===== config.mk =====
export PLATFORM = asap7
export DESIGN_NAME = trap_ctrl
export DESIGN_NICKNAME = d
export VERILOG_FILES = /design/src/rtl/trap_ctrl.sv
export SDC_FILE = /design/constraint.sdc
export NUM_CORES = 1
export LEC_CHECK = 0
export BUFFER_PORTS_ARGS = -buffer_cell BUFx4_ASAP7_75t_R
export CORE_ASPECT_RATIO = 1.2
export CORE_UTILIZATION = 45
export CORNER = WC
export CTS_BUF_LIST = BUFx8_ASAP7_75t_R
export DETAILED_ROUTE_END_ITERATION = 8
export PLACE_DENSITY = 0.72
export SLEW_MARGIN = 20
export SYNTH_ARGS = -nofsm -noshare
export SYNTH_HDL_FRONTEND = slang
export SYNTH_SLANG_ARGS = --single-unit

===== constraint.sdc =====
# times in ps, capacitances in fF
create_clock -name clk -period 830 [get_ports clk]
set_clock_uncertainty 20 [all_clocks]
set_input_delay 166 -clock clk [delete_from_list [all_inputs] [get_ports clk]]
set_output_delay 166 -clock clk [all_outputs]
set_load 1 [all_outputs]

===== src/rtl/trap_ctrl.sv =====
// trap_ctrl: machine-mode trap controller owning mtvec/mepc/mcause/mtval and redirecting fetch on trap or MRET.
// Latency: event sampled at edge N -> one-cycle redirect/flush pulse in cycle N+1; CSR reads are combinational.
// Backpressure: none; all events and CSR writes are ignored while the pulse is active. TRAP_MTVAL_EN enables mtval.
`ifndef XLEN
`define XLEN 32
`endif

module trap_ctrl #(
  parameter logic [`XLEN-1:0] RESET_MTVEC = '0
) (
  input  logic             clk,
  input  logic             rst,
  input  logic             ifetch_exc_valid,
  input  logic [3:0]       ifetch_exc_cause,
  input  logic [`XLEN-1:0] ifetch_exc_pc,
  input  logic [`XLEN-1:0] ifetch_exc_tval,
  input  logic             exec_exc_valid,
  input  logic [3:0]       exec_exc_cause,
  input  logic [`XLEN-1:0] exec_exc_pc,
  input  logic [`XLEN-1:0] exec_exc_tval,
  input  logic             exec_mret,
  input  logic [11:0]      csr_addr,
  input  logic             csr_write,
  input  logic [`XLEN-1:0] csr_wdata,
  output logic             csr_hit,
  output logic [`XLEN-1:0] csr_rdata,
  output logic             redirect_valid,
  output logic [`XLEN-1:0] redirect_pc,
  output logic             flush
);
  localparam int W = `XLEN;

  localparam logic [11:0] ADDR_MTVEC  = 12'h305;
  localparam logic [11:0] ADDR_MEPC   = 12'h341;
  localparam logic [11:0] ADDR_MCAUSE = 12'h342;
  localparam logic [11:0] ADDR_MTVAL  = 12'h343;

  typedef enum logic {IDLE, REDIRECT} state_t;
  state_t state;

  logic [W-1:0] mtvec, mepc, mcause, mtval;

  // Event decode: exec is older than ifetch, so it wins; nothing is taken while redirecting.
  logic idle, ev_exec, ev_mret, ev_ifetch, ev_trap, csr_commit;
  logic wr_mtvec, wr_mepc, wr_mcause, wr_mtval;
  logic [3:0]   trap_cause;
  logic [W-1:0] trap_pc, trap_tval, mtvec_fwd, wdata_aligned;

  assign idle      = (state == IDLE);
  assign ev_exec   = idle & exec_exc_valid;
  assign ev_mret   = idle & ~exec_exc_valid & exec_mret;
  assign ev_ifetch = idle & ~exec_exc_valid & ~exec_mret & ifetch_exc_valid;
  assign ev_trap   = ev_exec | ev_ifetch;

  // The CSR write belongs to the exec-stage instruction: it is lost when that
  // instruction traps or is the MRET, but it is older than an ifetch fault.
  assign csr_commit = idle & csr_write & ~ev_exec & ~ev_mret;
  assign wr_mtvec   = csr_commit & (csr_addr == ADDR_MTVEC);
  assign wr_mepc    = csr_commit & (csr_addr == ADDR_MEPC);
  assign wr_mcause  = csr_commit & (csr_addr == ADDR_MCAUSE);
  assign wr_mtval   = csr_commit & (csr_addr == ADDR_MTVAL);

  assign trap_cause    = ev_exec ? exec_exc_cause : ifetch_exc_cause;
  assign trap_pc       = ev_exec ? exec_exc_pc    : ifetch_exc_pc;
  assign trap_tval     = ev_exec ? exec_exc_tval  : ifetch_exc_tval;
  assign wdata_aligned = {csr_wdata[W-1:2], 2'b00};

  // A same-cycle mtvec write lands before an ifetch trap, so the handler address uses it.
  assign mtvec_fwd = wr_mtvec ? wdata_aligned : mtvec;

  // mtvec: direct mode only, mode bits always zero.
  always_ff @(posedge clk) begin
    if (!rst) begin
      mtvec <= {RESET_MTVEC[W-1:2], 2'b00};
    end else if (wr_mtvec) begin
      mtvec <= wdata_aligned;
    end
  end

  // mepc/mcause: a trap overrides any same-cycle software write.
  always_ff @(posedge clk) begin
    if (!rst) begin
      mepc   <= '0;
      mcause <= '0;
    end else if (ev_trap) begin
      mepc   <= {trap_pc[W-1:2], 2'b00};
      mcause <= {{(W-4){1'b0}}, trap_cause};
    end else begin
      if (wr_mepc)   mepc   <= wdata_aligned;
      if (wr_mcause) mcause <= csr_wdata;
    end
  end

`ifdef TRAP_MTVAL_EN
  // mtval: captures the faulting value on a trap, otherwise software-writable.
  always_ff @(posedge clk) begin
    if (!rst) begin
      mtval <= '0;
    end else if (ev_trap) begin
      mtval <= trap_tval;
    end else if (wr_mtval) begin
      mtval <= csr_wdata;
    end
  end
`else
  // mtval is hardwired to zero; the address still decodes as present.
  logic unused_mtval;
  assign unused_mtval = ^{trap_tval, wr_mtval};
  assign mtval        = '0;
`endif

  // Redirect FSM: one registered pulse per accepted event, then back to IDLE.
  always_ff @(posedge clk) begin
    if (!rst) begin
      state          <= IDLE;
      redirect_valid <= 1'b0;
      flush          <= 1'b0;
      redirect_pc    <= '0;
    end else begin
      case (state)
        IDLE: begin
          if (ev_trap || ev_mret) begin
            state          <= REDIRECT;
            redirect_valid <= 1'b1;
            flush          <= 1'b1;
            redirect_pc    <= ev_mret ? mepc : mtvec_fwd;
          end
        end
        default: begin
          state          <= IDLE;
          redirect_valid <= 1'b0;
          flush          <= 1'b0;
          redirect_pc    <= '0;
        end
      endcase
    end
  end

  // CSR read port, combinational from the address.
  always_comb begin
    csr_hit   = 1'b1;
    csr_rdata = '0;
    case (csr_addr)
      ADDR_MTVEC:  csr_rdata = mtvec;
      ADDR_MEPC:   csr_rdata = mepc;
      ADDR_MCAUSE: csr_rdata = mcause;
      ADDR_MTVAL:  csr_rdata = mtval;
      default:     csr_hit   = 1'b0;
    endcase
  end

endmodule


==> summary.txt, run 1 <==
outcome - finished clean
1st-iter DRT viols - 290
Compound-Gate Fraction of Synth Area - 29.3%
CTS buffer count - 17
DP Worst Slack - 81.6 ps
max cap viols - 0
Hold Path Class - reg -> reg
area fraction in and, or, nand and nor cells after synthesis - 19.2%
Final Hold Vio Count - 0
post-synthesis cell type count - 23
# diodes - 0
slew margin rel. - 28.1%
wirelength, routed - 2720 µm
final core utilization - 52.0%
critical path cell sequence - BUFx4, NOR2x1, AND5x1, AND2x2, AO222x2, BUFx4
max-slew violation count - 0
# H-tree levels - 4
clk sinks - 128
startpoint types - primary input
CP delay by family, top - simple AND/OR/NAND/NOR gates
Top Usage Layer GRT - M2
CP startpoint - csr_addr[4]
Post-CTS Setup Inserts - 0
grt M3 use - 20.4%
DR WL M4 - 299 µm
M3 Wirelength - 1300 µm
io pins - 253
hold_sp - mtvec[0]
M2 WL - 1010 µm
Placer Congestion - 0.544
Die H - 19.2 µm
YS warnings - 1
grt ovf - 0
Critical Path Sink Type - output pin
adder-cell share of the synthesized area - 0%
GRT M2 Usage - 24.0%
Port Buffer Count - 184
Yosys reg bits - 128
hold slack - 72.8 ps
global-route usage over all layers - 10.5%
Least-Margin Pin Slew - 230 ps
standard-cell rows - 63
Vias - 8,650
Post-Syn Area - 110 µm²
Final period util - 92.0%
Total Power - 342 µW
critical path's most frequent cell - BUFx4
share of cells above drive strength 1 - 42.9%
Die Area - 312 µm²
via count of the first global-routing pass - 7,984
Fmax - 1310 MHz
Buf/Inv on CP - 2
Clock Pin Slew Worst Setup and Hold Paths - 23 ps
CP required - 644 ps
Final WS setup - 66.3 ps
# setup viols final - 0
Antenna Nets Post-Route - 0
CTS tree - done
clock tree root driver cell - BUFx8
DRT Pass-1 Iters - 4
peak supply drop - 1030 µV
Post-Syn Nets - 1,121
Layout area overhead - 14.2%
routing usage on M4 - 3.50%
post-cts repair resize count - 0
CTS max path bufs - 2
RSZ-0062 raised after global routing - false
clock latency on the worst-skew pair - 90 ps
r2r startpoint - state
Cells after Synth - 935
first-pass GRT wire length - 4140 µm
post-cts hold buffer count - 0
hpwl dp - 1750 µm
CP max FO - 30
core area - 242 µm²
DRC - 0
P_leak - 1800 nW
critical path arrival - 578 ps
Final min period - 764 ps
largest family of logic cells by synthesized area - compound AO/OA/AOI/OAI gates
Seq/Total Area, Yosys - 33.8%
CP Class - in -> out
mean routed wirelength per cell - 2.43 µm
PD cells - 2710 nW/µm²
syn avg cell area - 0.118 µm²
initial core utilization - 45.6%
critical path's largest stage delay - 118 ps
Setup TNS Final - 0 ps
Final Net Count - 1,167
Slowest-stage cell, CP - AND2x2
Die W - 16.3 µm
largest net degree at the start of global routing - 75
Via density - 7.72
xor-xnor portion of the synthesized cell area - 0%
worst paths after layout:
path,end,slack [ps],cells after the start
max,csr_rdata[22],66,6
min,mtvec[0],73,2
max reg2reg,redirect_pc[13],202,5
min reg2reg,mtvec[0],73,2
registers in the layout (all words and copies together) (netlist names):
name            cells
mtvec              32
mcause             32
redirect_valid      1
redirect_pc        32
state               1
mepc               30
area by class of cell:
cell class / count / area, µm²
timing repair buffer: 202 / 21.0
multi-input combinational: 493 / 53.6
clock inverter: 10 / 0.729
tap: 126 / 3.67
sequential: 128 / 37.3
fill: 1303 / 116
inverter: 139 / 6.08
clock buffer: 22 / 3.85
cell usage after synthesis:
library cell	count	area, µm²
AND4x1	39	3.98
NAND3x1	1	0.160
AO222x2	30	5.25
BUFx2	143	10.4
AO32x1	5	0.583
DFFHQNx1	128	37.3
OAI22x1	30	4.37
INVx1	139	6.08
BUFx4f	2	0.233
OR4x1	10	1.02
OA211x2	91	10.6
AND2x2	10	0.875
AND5x1	4	0.467
AO21x1	40	3.50
BUFx3	26	2.27
OA21x2	33	3.37
BUFx6f	4	0.583
AND3x1	72	6.30
OR2x2	28	2.45
AO221x1	32	4.67
NAND2x1	61	5.34
OR3x1	4	0.350
NOR2x1	3	0.262
layout by cell type, fill, tap and decap left out, types with 32 or more instances in the layout:
master / synthesis / routed
NAND2x1: 61 / 61
OA21x2: 33 / 33
OA211x2: 91 / 91
INVx1: 139 / 141
AND4x1: 39 / 39
AO21x1: 40 / 40
AND3x1: 72 / 72
BUFx4: 0 / 184
DFFHQNx1: 128 / 127
AO221x1: 32 / 32
worst register-to-register path, stage delays in order (launching register included):
cell      delay (ps)
DFFHQNx2         142
BUFx2            113
AND2x2           101
BUFx6f            81
AND4x1           114
AO221x1           33
power breakdown:
group          internal (mW)  switching (mW)
logic                 0.0307          0.0262
clock network         0.0734          0.0563
registers              0.150         0.00349
kinds of logic (layout without fill, tap and decap cells):
group,after synthesis,count (layout)
AOI/OAI and AO/OA,261,261
buffers and inverters,314,373
and+or+nand+nor,232,232
DFF,128,128
per-layer routing:
| metal | up-vias | share of wire [%] |
|---|---|---|
| M7 | - | 0 |
| M6 | 0 | 0 |
| M5 | 0 | 4.0 |
| M4 | 113 | 11 |
| M3 | 587 | 48 |
| M2 | 4623 | 37 |
| M1 | 3327 | - |
per-stage QoR:
stage | std cells | cell area [µm²]
global placement | 1084 | 121
global route | 1120 | 126
floorplan | 935 | 110
CTS | 1116 | 125
finish | 1120 | 126
detailed placement | 1084 | 121
Note: power is estimated with default switching activity, not from simulation.
==> inputs of run 2 (changes only) <==
--- a/config.mk
+++ b/config.mk
@@ -7,12 +7,11 @@
 export LEC_CHECK = 0
 export BUFFER_PORTS_ARGS = -buffer_cell BUFx4_ASAP7_75t_R
 export CORE_ASPECT_RATIO = 1.2
-export CORE_UTILIZATION = 45
+export CORE_UTILIZATION = 42
 export CORNER = WC
 export CTS_BUF_LIST = BUFx8_ASAP7_75t_R
 export DETAILED_ROUTE_END_ITERATION = 8
-export PLACE_DENSITY = 0.72
-export SLEW_MARGIN = 20
+export PLACE_DENSITY = 0.68
 export SYNTH_ARGS = -nofsm -noshare
 export SYNTH_HDL_FRONTEND = slang
 export SYNTH_SLANG_ARGS = --single-unit
==> run 2 against run 1 <==
Effect of this change:
- register-to-register slack improved by 12 ps
- power shrank 1.9%
- count of clock-buffer cells in the layout down 4
- combinational power hardly changed
- cell area fell by 0.60%
- core utilization shrank 3.6 points
==> summary.txt, run 2 (synthesis results as in run 1) <==
CP Class - in -> out
grt ovf - 0
CP max FO - 30
largest net degree at the start of global routing - 57
Clock Pin Slew Worst Setup and Hold Paths - 23 ps
global-route usage over all layers - 10.2%
highest-count cells in the layout ignoring fill and taps - BUFx4, INVx1, DFFHQNx1
Layout Cells excl Fill - 1,124
Die W - 16.8 µm
Least-Margin Pin Slew - 250 ps
r2r startpoint - state
Die Area - 332 µm²
clk sinks - 128
CP startpoint - csr_addr[4]
# H-tree levels - 4
mean routed wirelength per cell - 2.50 µm
PD cells - 2670 nW/µm²
Setup TNS Final - 0 ps
Placement Cell Area - 121 µm²
placed cell count - 1,092
Fmax - 1320 MHz
Layout area overhead - 13.6%
clock latency on the worst-skew pair - 91 ps
switching portion of total power - 26.7%
post-cts hold buffer count - 0
max-slew violation count - 0
Hold Path Class - reg -> reg
Final period util - 91.2%
Final Net Count - 1,167
CP required - 644 ps
commonest non-fill, non-tap cell in the layout - BUFx4
hpwl dp - 1800 µm
critical path's largest stage delay - 125 ps
core area - 259 µm²
Flop pwr share - 46.0%
Final min period - 757 ps
1st-iter DRT viols - 266
via count of the first global-routing pass - 8,052
# diodes - 0
Post-CTS Setup Inserts - 0
critical path arrival - 571 ps
Antenna Nets Post-Route - 0
Port Buffer Count - 184
first-pass GRT wire length - 4230 µm
# setup viols final - 0
slew margin rel. - 21.8%
standard-cell rows - 65
startpoint types - primary input
hold_sp - mtvec[1]
clock tree root driver cell - BUFx8
Die H - 19.8 µm
Via density - 7.74
Final Hold Vio Count - 0
Switch Pwr - 89.7 µW
post-route cell area - 125 µm²
DRT Pass-1 Iters - 4
Clock power frac - 36.7%
critical path's most frequent cell - BUFx4
Slowest-stage cell, CP - AND2x2
max cap viols - 0
io pins - 253
share of cells above drive strength 1 - 42.9%
RSZ-0062 raised after global routing - false
Gate power share - 17.4%
Vias - 8,697
DRC - 0
wirelength, routed - 2810 µm
Critical Path Sink Type - output pin
Largest regs - mcause x32, mtvec x32, redirect_pc x32
Placer Congestion - 0.535
initial core utilization - 42.7%
outcome - finished clean
internal cell power - 244 µW
CTS max path bufs - 2
CTS buffer count - 17
post-cts repair resize count - 0
P_leak - 1770 nW
critical path cell sequence - BUFx4, NOR2x1, AND5x1, AND2x2, AO222x2, BUFx4
peak supply drop - 1170 µV
CTS tree - done
run 2: path summary, 6_finish.rpt:
| check | endpoint | slack [ps] | cells past startpoint |
|---|---|---|---|
| setup / recovery | csr_rdata[16] | 73 | 6 |
| hold / removal | mtvec[1] | 74 | 2 |
| setup reg to reg | mtvec[22] | 214 | 6 |
| hold reg to reg | mtvec[1] | 74 | 2 |
run 2: metrics by stage:
stage               utilization, %  power, mW  hold WS [ps]  setup slack (ps)
floorplan                        -      0.201          67.7               212
global placement              46.8      0.217          70.7              77.3
detailed placement            46.8      0.217          72.2              76.7
CTS                           48.5      0.337          72.4              76.7
global route                  48.5      0.344          78.7              64.6
finish                        48.5      0.336          73.8              73.4
run 2: layer usage:
| layer | track usage [%] | vias up | routed length [µm] |
|---|---|---|---|
| M6 | 0 | 0 | 0 |
| M1 | - | 3327 | - |
| M4 | 3.72 | 110 | 327 |
| M5 | 3.13 | 0 | 113 |
| M2 | 22.6 | 4606 | 1030 |
| M3 | 20.2 | 654 | 1340 |
| M7 | 0 | - | 0 |
run 2: layout make-up:
type / instances / area [µm²]
Timing Repair Buffer: 202 / 20.4
Clock inverter: 14 / 1.14
Tap cell: 130 / 3.79
Fill cell: 1376 / 133
Sequential cell: 128 / 37.3
Inverter: 139 / 6.08
Clock buffer: 18 / 3.15
Multi-Input combinational cell: 493 / 53.6
run 2: power groups by stage:
stage | registers, mW | logic [mW] | clock network (mW)
2_1_floorplan | 0.158 | 0.0435 | 0
6_report | 0.154 | 0.0583 | 0.123
4_1_cts | 0.154 | 0.0584 | 0.124
3_5_place_dp | 0.159 | 0.0582 | 0
3_3_place_gp | 0.159 | 0.0581 | 0
5_1_grt | 0.154 | 0.0611 | 0.129
run 2: critical path, delay by kind of cell:
family / cells / cell delay, ps
AND/OR/NAND/NOR: 3 / 238
AO/OA/AOI/OAI: 1 / 82
buffers and inverters: 2 / 73
==> inputs of run 3 (changes only) <==
--- a/config.mk
+++ b/config.mk
@@ -5,6 +5,7 @@
 export SDC_FILE = /design/constraint.sdc
 export NUM_CORES = 1
 export LEC_CHECK = 0
+export ABC_AREA = 1
 export BUFFER_PORTS_ARGS = -buffer_cell BUFx4_ASAP7_75t_R
 export CORE_ASPECT_RATIO = 1.2
 export CORE_UTILIZATION = 42
==> run 3 against run 2 <==
Effect of this change:
- die area up 14%
- highest routed layer unchanged
- register-to-register slack lost 150 ps
- synthesized cell count is 12% higher
- non-clock buffer count rose by 6
- final cell count up 20%
- worst hold slack gained 5.1 ps
- via count rose by 9.2%
- sequential power barely moved
- core utilization rose by 1.9 points
- sequential cell count unchanged
- maximum frequency is 0.97% lower
==> summary.txt, run 3 <==
CTS max path bufs - 2
post-cts hold buffer count - 0
slew margin rel. - 21.6%
wirelength, routed - 3100 µm
Post-CTS Setup Inserts - 0
CP delay by family, top - buffers and inverters
RSZ-0062 raised after global routing - false
Yosys reg bits - 128
max cap viols - 0
most frequent cell after synthesis - INVx1
CP required - 871 ps
Clock Pin Slew Worst Setup and Hold Paths - 27 ps
Async SR Flop Fraction - 0%
PD cells - 2370 nW/µm²
Top Layer Used - M5
ys flop type - DFFHQNx1
post-synthesis cell type count - 24
commonest non-fill, non-tap cell in the layout - BUFx4
Port Buffer Count - 184
critical path arrival - 805 ps
CTS tree - done
# diodes - 0
Post-Syn Area - 128 µm²
Die W - 17.9 µm
Placement Cell Area - 147 µm²
Final Net Count - 1,384
mean routed wirelength per cell - 2.29 µm
Cells after Synth - 1,050
core area - 300 µm²
critical path cell sequence - NAND2x2, INVx3, NOR2x2, INVx4, NOR2x2, BUFx3, AOI21x1, AOI21x1
peak supply drop - 1050 µV
Vias - 9,496
initial core utilization - 42.5%
Critical Path Sink Type - register
critical path's largest stage delay - 131 ps
P_leak - 1890 nW
1st-iter DRT viols - 116
DRT Pass-1 Iters - 3
startpoint types - register
post-synth top area share - 29.3%
Final min period - 764 ps
Least-Margin Pin Slew - 251 ps
Layout area overhead - 18.6%
post-cts repair resize count - 0
CP max FO - 22
highest-count cells in the layout ignoring fill and taps - BUFx4, INVx1, AOI21x1
hpwl dp - 2180 µm
Setup TNS Final - 0 ps
via count of the first global-routing pass - 9,062
clock tree root driver cell - BUFx8
CTS buffer count - 17
Post-Syn Nets - 1,236
Final Hold Vio Count - 0
post-route cell area - 151 µm²
max-slew violation count - 0
Synth area leaders - DFFHQNx1, AOI21x1, OAI21x1, NAND3x1, NAND2x1
Layout Cells excl Fill - 1,351
Largest regs - mcause x32, mtvec x32, redirect_pc x32
clock latency on the worst-skew pair - 94 ps
Placer Congestion - 0.568
placed cell count - 1,319
standard-cell rows - 70
Seq/Total Area, Yosys - 29.3%
first-pass GRT wire length - 4810 µm
Final period util - 92.0%
DRC - 0
Antenna Nets Post-Route - 0
Die H - 21.1 µm
share of cells above drive strength 1 - 26.9%
# H-tree levels - 4
largest net degree at the start of global routing - 57
clk sinks - 128
grt ovf - 0
io pins - 253
# setup viols final - 0
Slowest-stage cell, CP - DFFHQNx1
YS warnings - 1
DR WL M4 - 264 µm
CP Class - reg -> reg
Hold Path Class - reg -> reg
outcome - finished clean
Die Area - 378 µm²
Yosys top cell by area - DFFHQNx1
synth cell count leaders - INVx1, AOI21x1, DFFHQNx1
syn avg cell area - 0.122 µm²
M2 WL - 1120 µm
Buf/Inv on CP - 3
Via density - 7.03
global-route usage over all layers - 10.1%
Fmax - 1310 MHz
M3 Wirelength - 1600 µm
-- run 3: changes by cell type after synthesis, moves of 32 or more --
| cell | before | now |
|---|---|---|
| OA211x2 | 91 | 0 |
| NAND3x1 | 1 | 80 |
| OAI21x1 | 0 | 123 |
| BUFx2 | 143 | 63 |
| AO221x1 | 32 | 0 |
| AND4x1 | 39 | 1 |
| AOI21x1 | 0 | 162 |
| NAND2x1 | 61 | 111 |
| AND3x1 | 72 | 10 |
| NOR3x1 | 0 | 32 |
-- run 3: cell families (layout without fill, tap and decap cells) --
logic type / Yosys count / in the layout / synth area share (%)
AOI/OAI and AO/OA: 351 / 351 / 31.2
DFF: 128 / 128 / 29.3
and+or+nand+nor: 321 / 321 / 28.9
buffers and inverters: 250 / 411 / 10.6
-- run 3: final timing paths --
path	slack [ps]	depth (start not counted)	endpoint	start
worst max-delay path	66	8	redirect_pc[13]	state
worst min-delay path	79	2	mcause[31]	mcause[31]
worst max register to register	66	8	redirect_pc[13]	state
worst min register to register	79	2	mcause[31]	mcause[31]
-- run 3: layer usage --
layer,global-route usage (%),vias up
M3,21.7,507
M6,0,0
M5,2.79,0
M2,21.4,5162
M7,0,-
M4,2.75,111
M1,-,3716
-- run 3: cell type report --
type	instances	area, µm²
Tap cell	140	4.08
Fill cell	1595	149
Timing Repair Buffer	208	20.8
Inverter	171	7.70
Multi-Input combinational cell	672	76.7
Sequential cell	128	37.3
Clock buffer	17	2.97
Clock inverter	15	1.78
-- run 3: metrics by stage --
step	utilization (%)	total power [mW]	hold slack, ps	worst slack, ps
CTS	50.4	0.359	78.9	74.8
detailed placement	48.8	0.237	78.0	28.7
finish	50.4	0.358	78.9	66.0
global route	50.4	0.367	80.8	42.5
floorplan	-	0.216	74.4	195
global placement	48.8	0.237	77.4	29.8
-- run 3: worst min-delay path, delay by kind of cell, from the launching register on --
kind	cells	cell delay (ps)
AO/OA/AOI/OAI	2	44
flip-flops	1	76
-- run 3: where the power goes --
group | internal, mW | leakage [nW] | switching, mW
clock network | 0.0618 | 78.3 | 0.0648
logic | 0.0276 | 1490 | 0.0500
registers | 0.150 | 328 | 0.00166
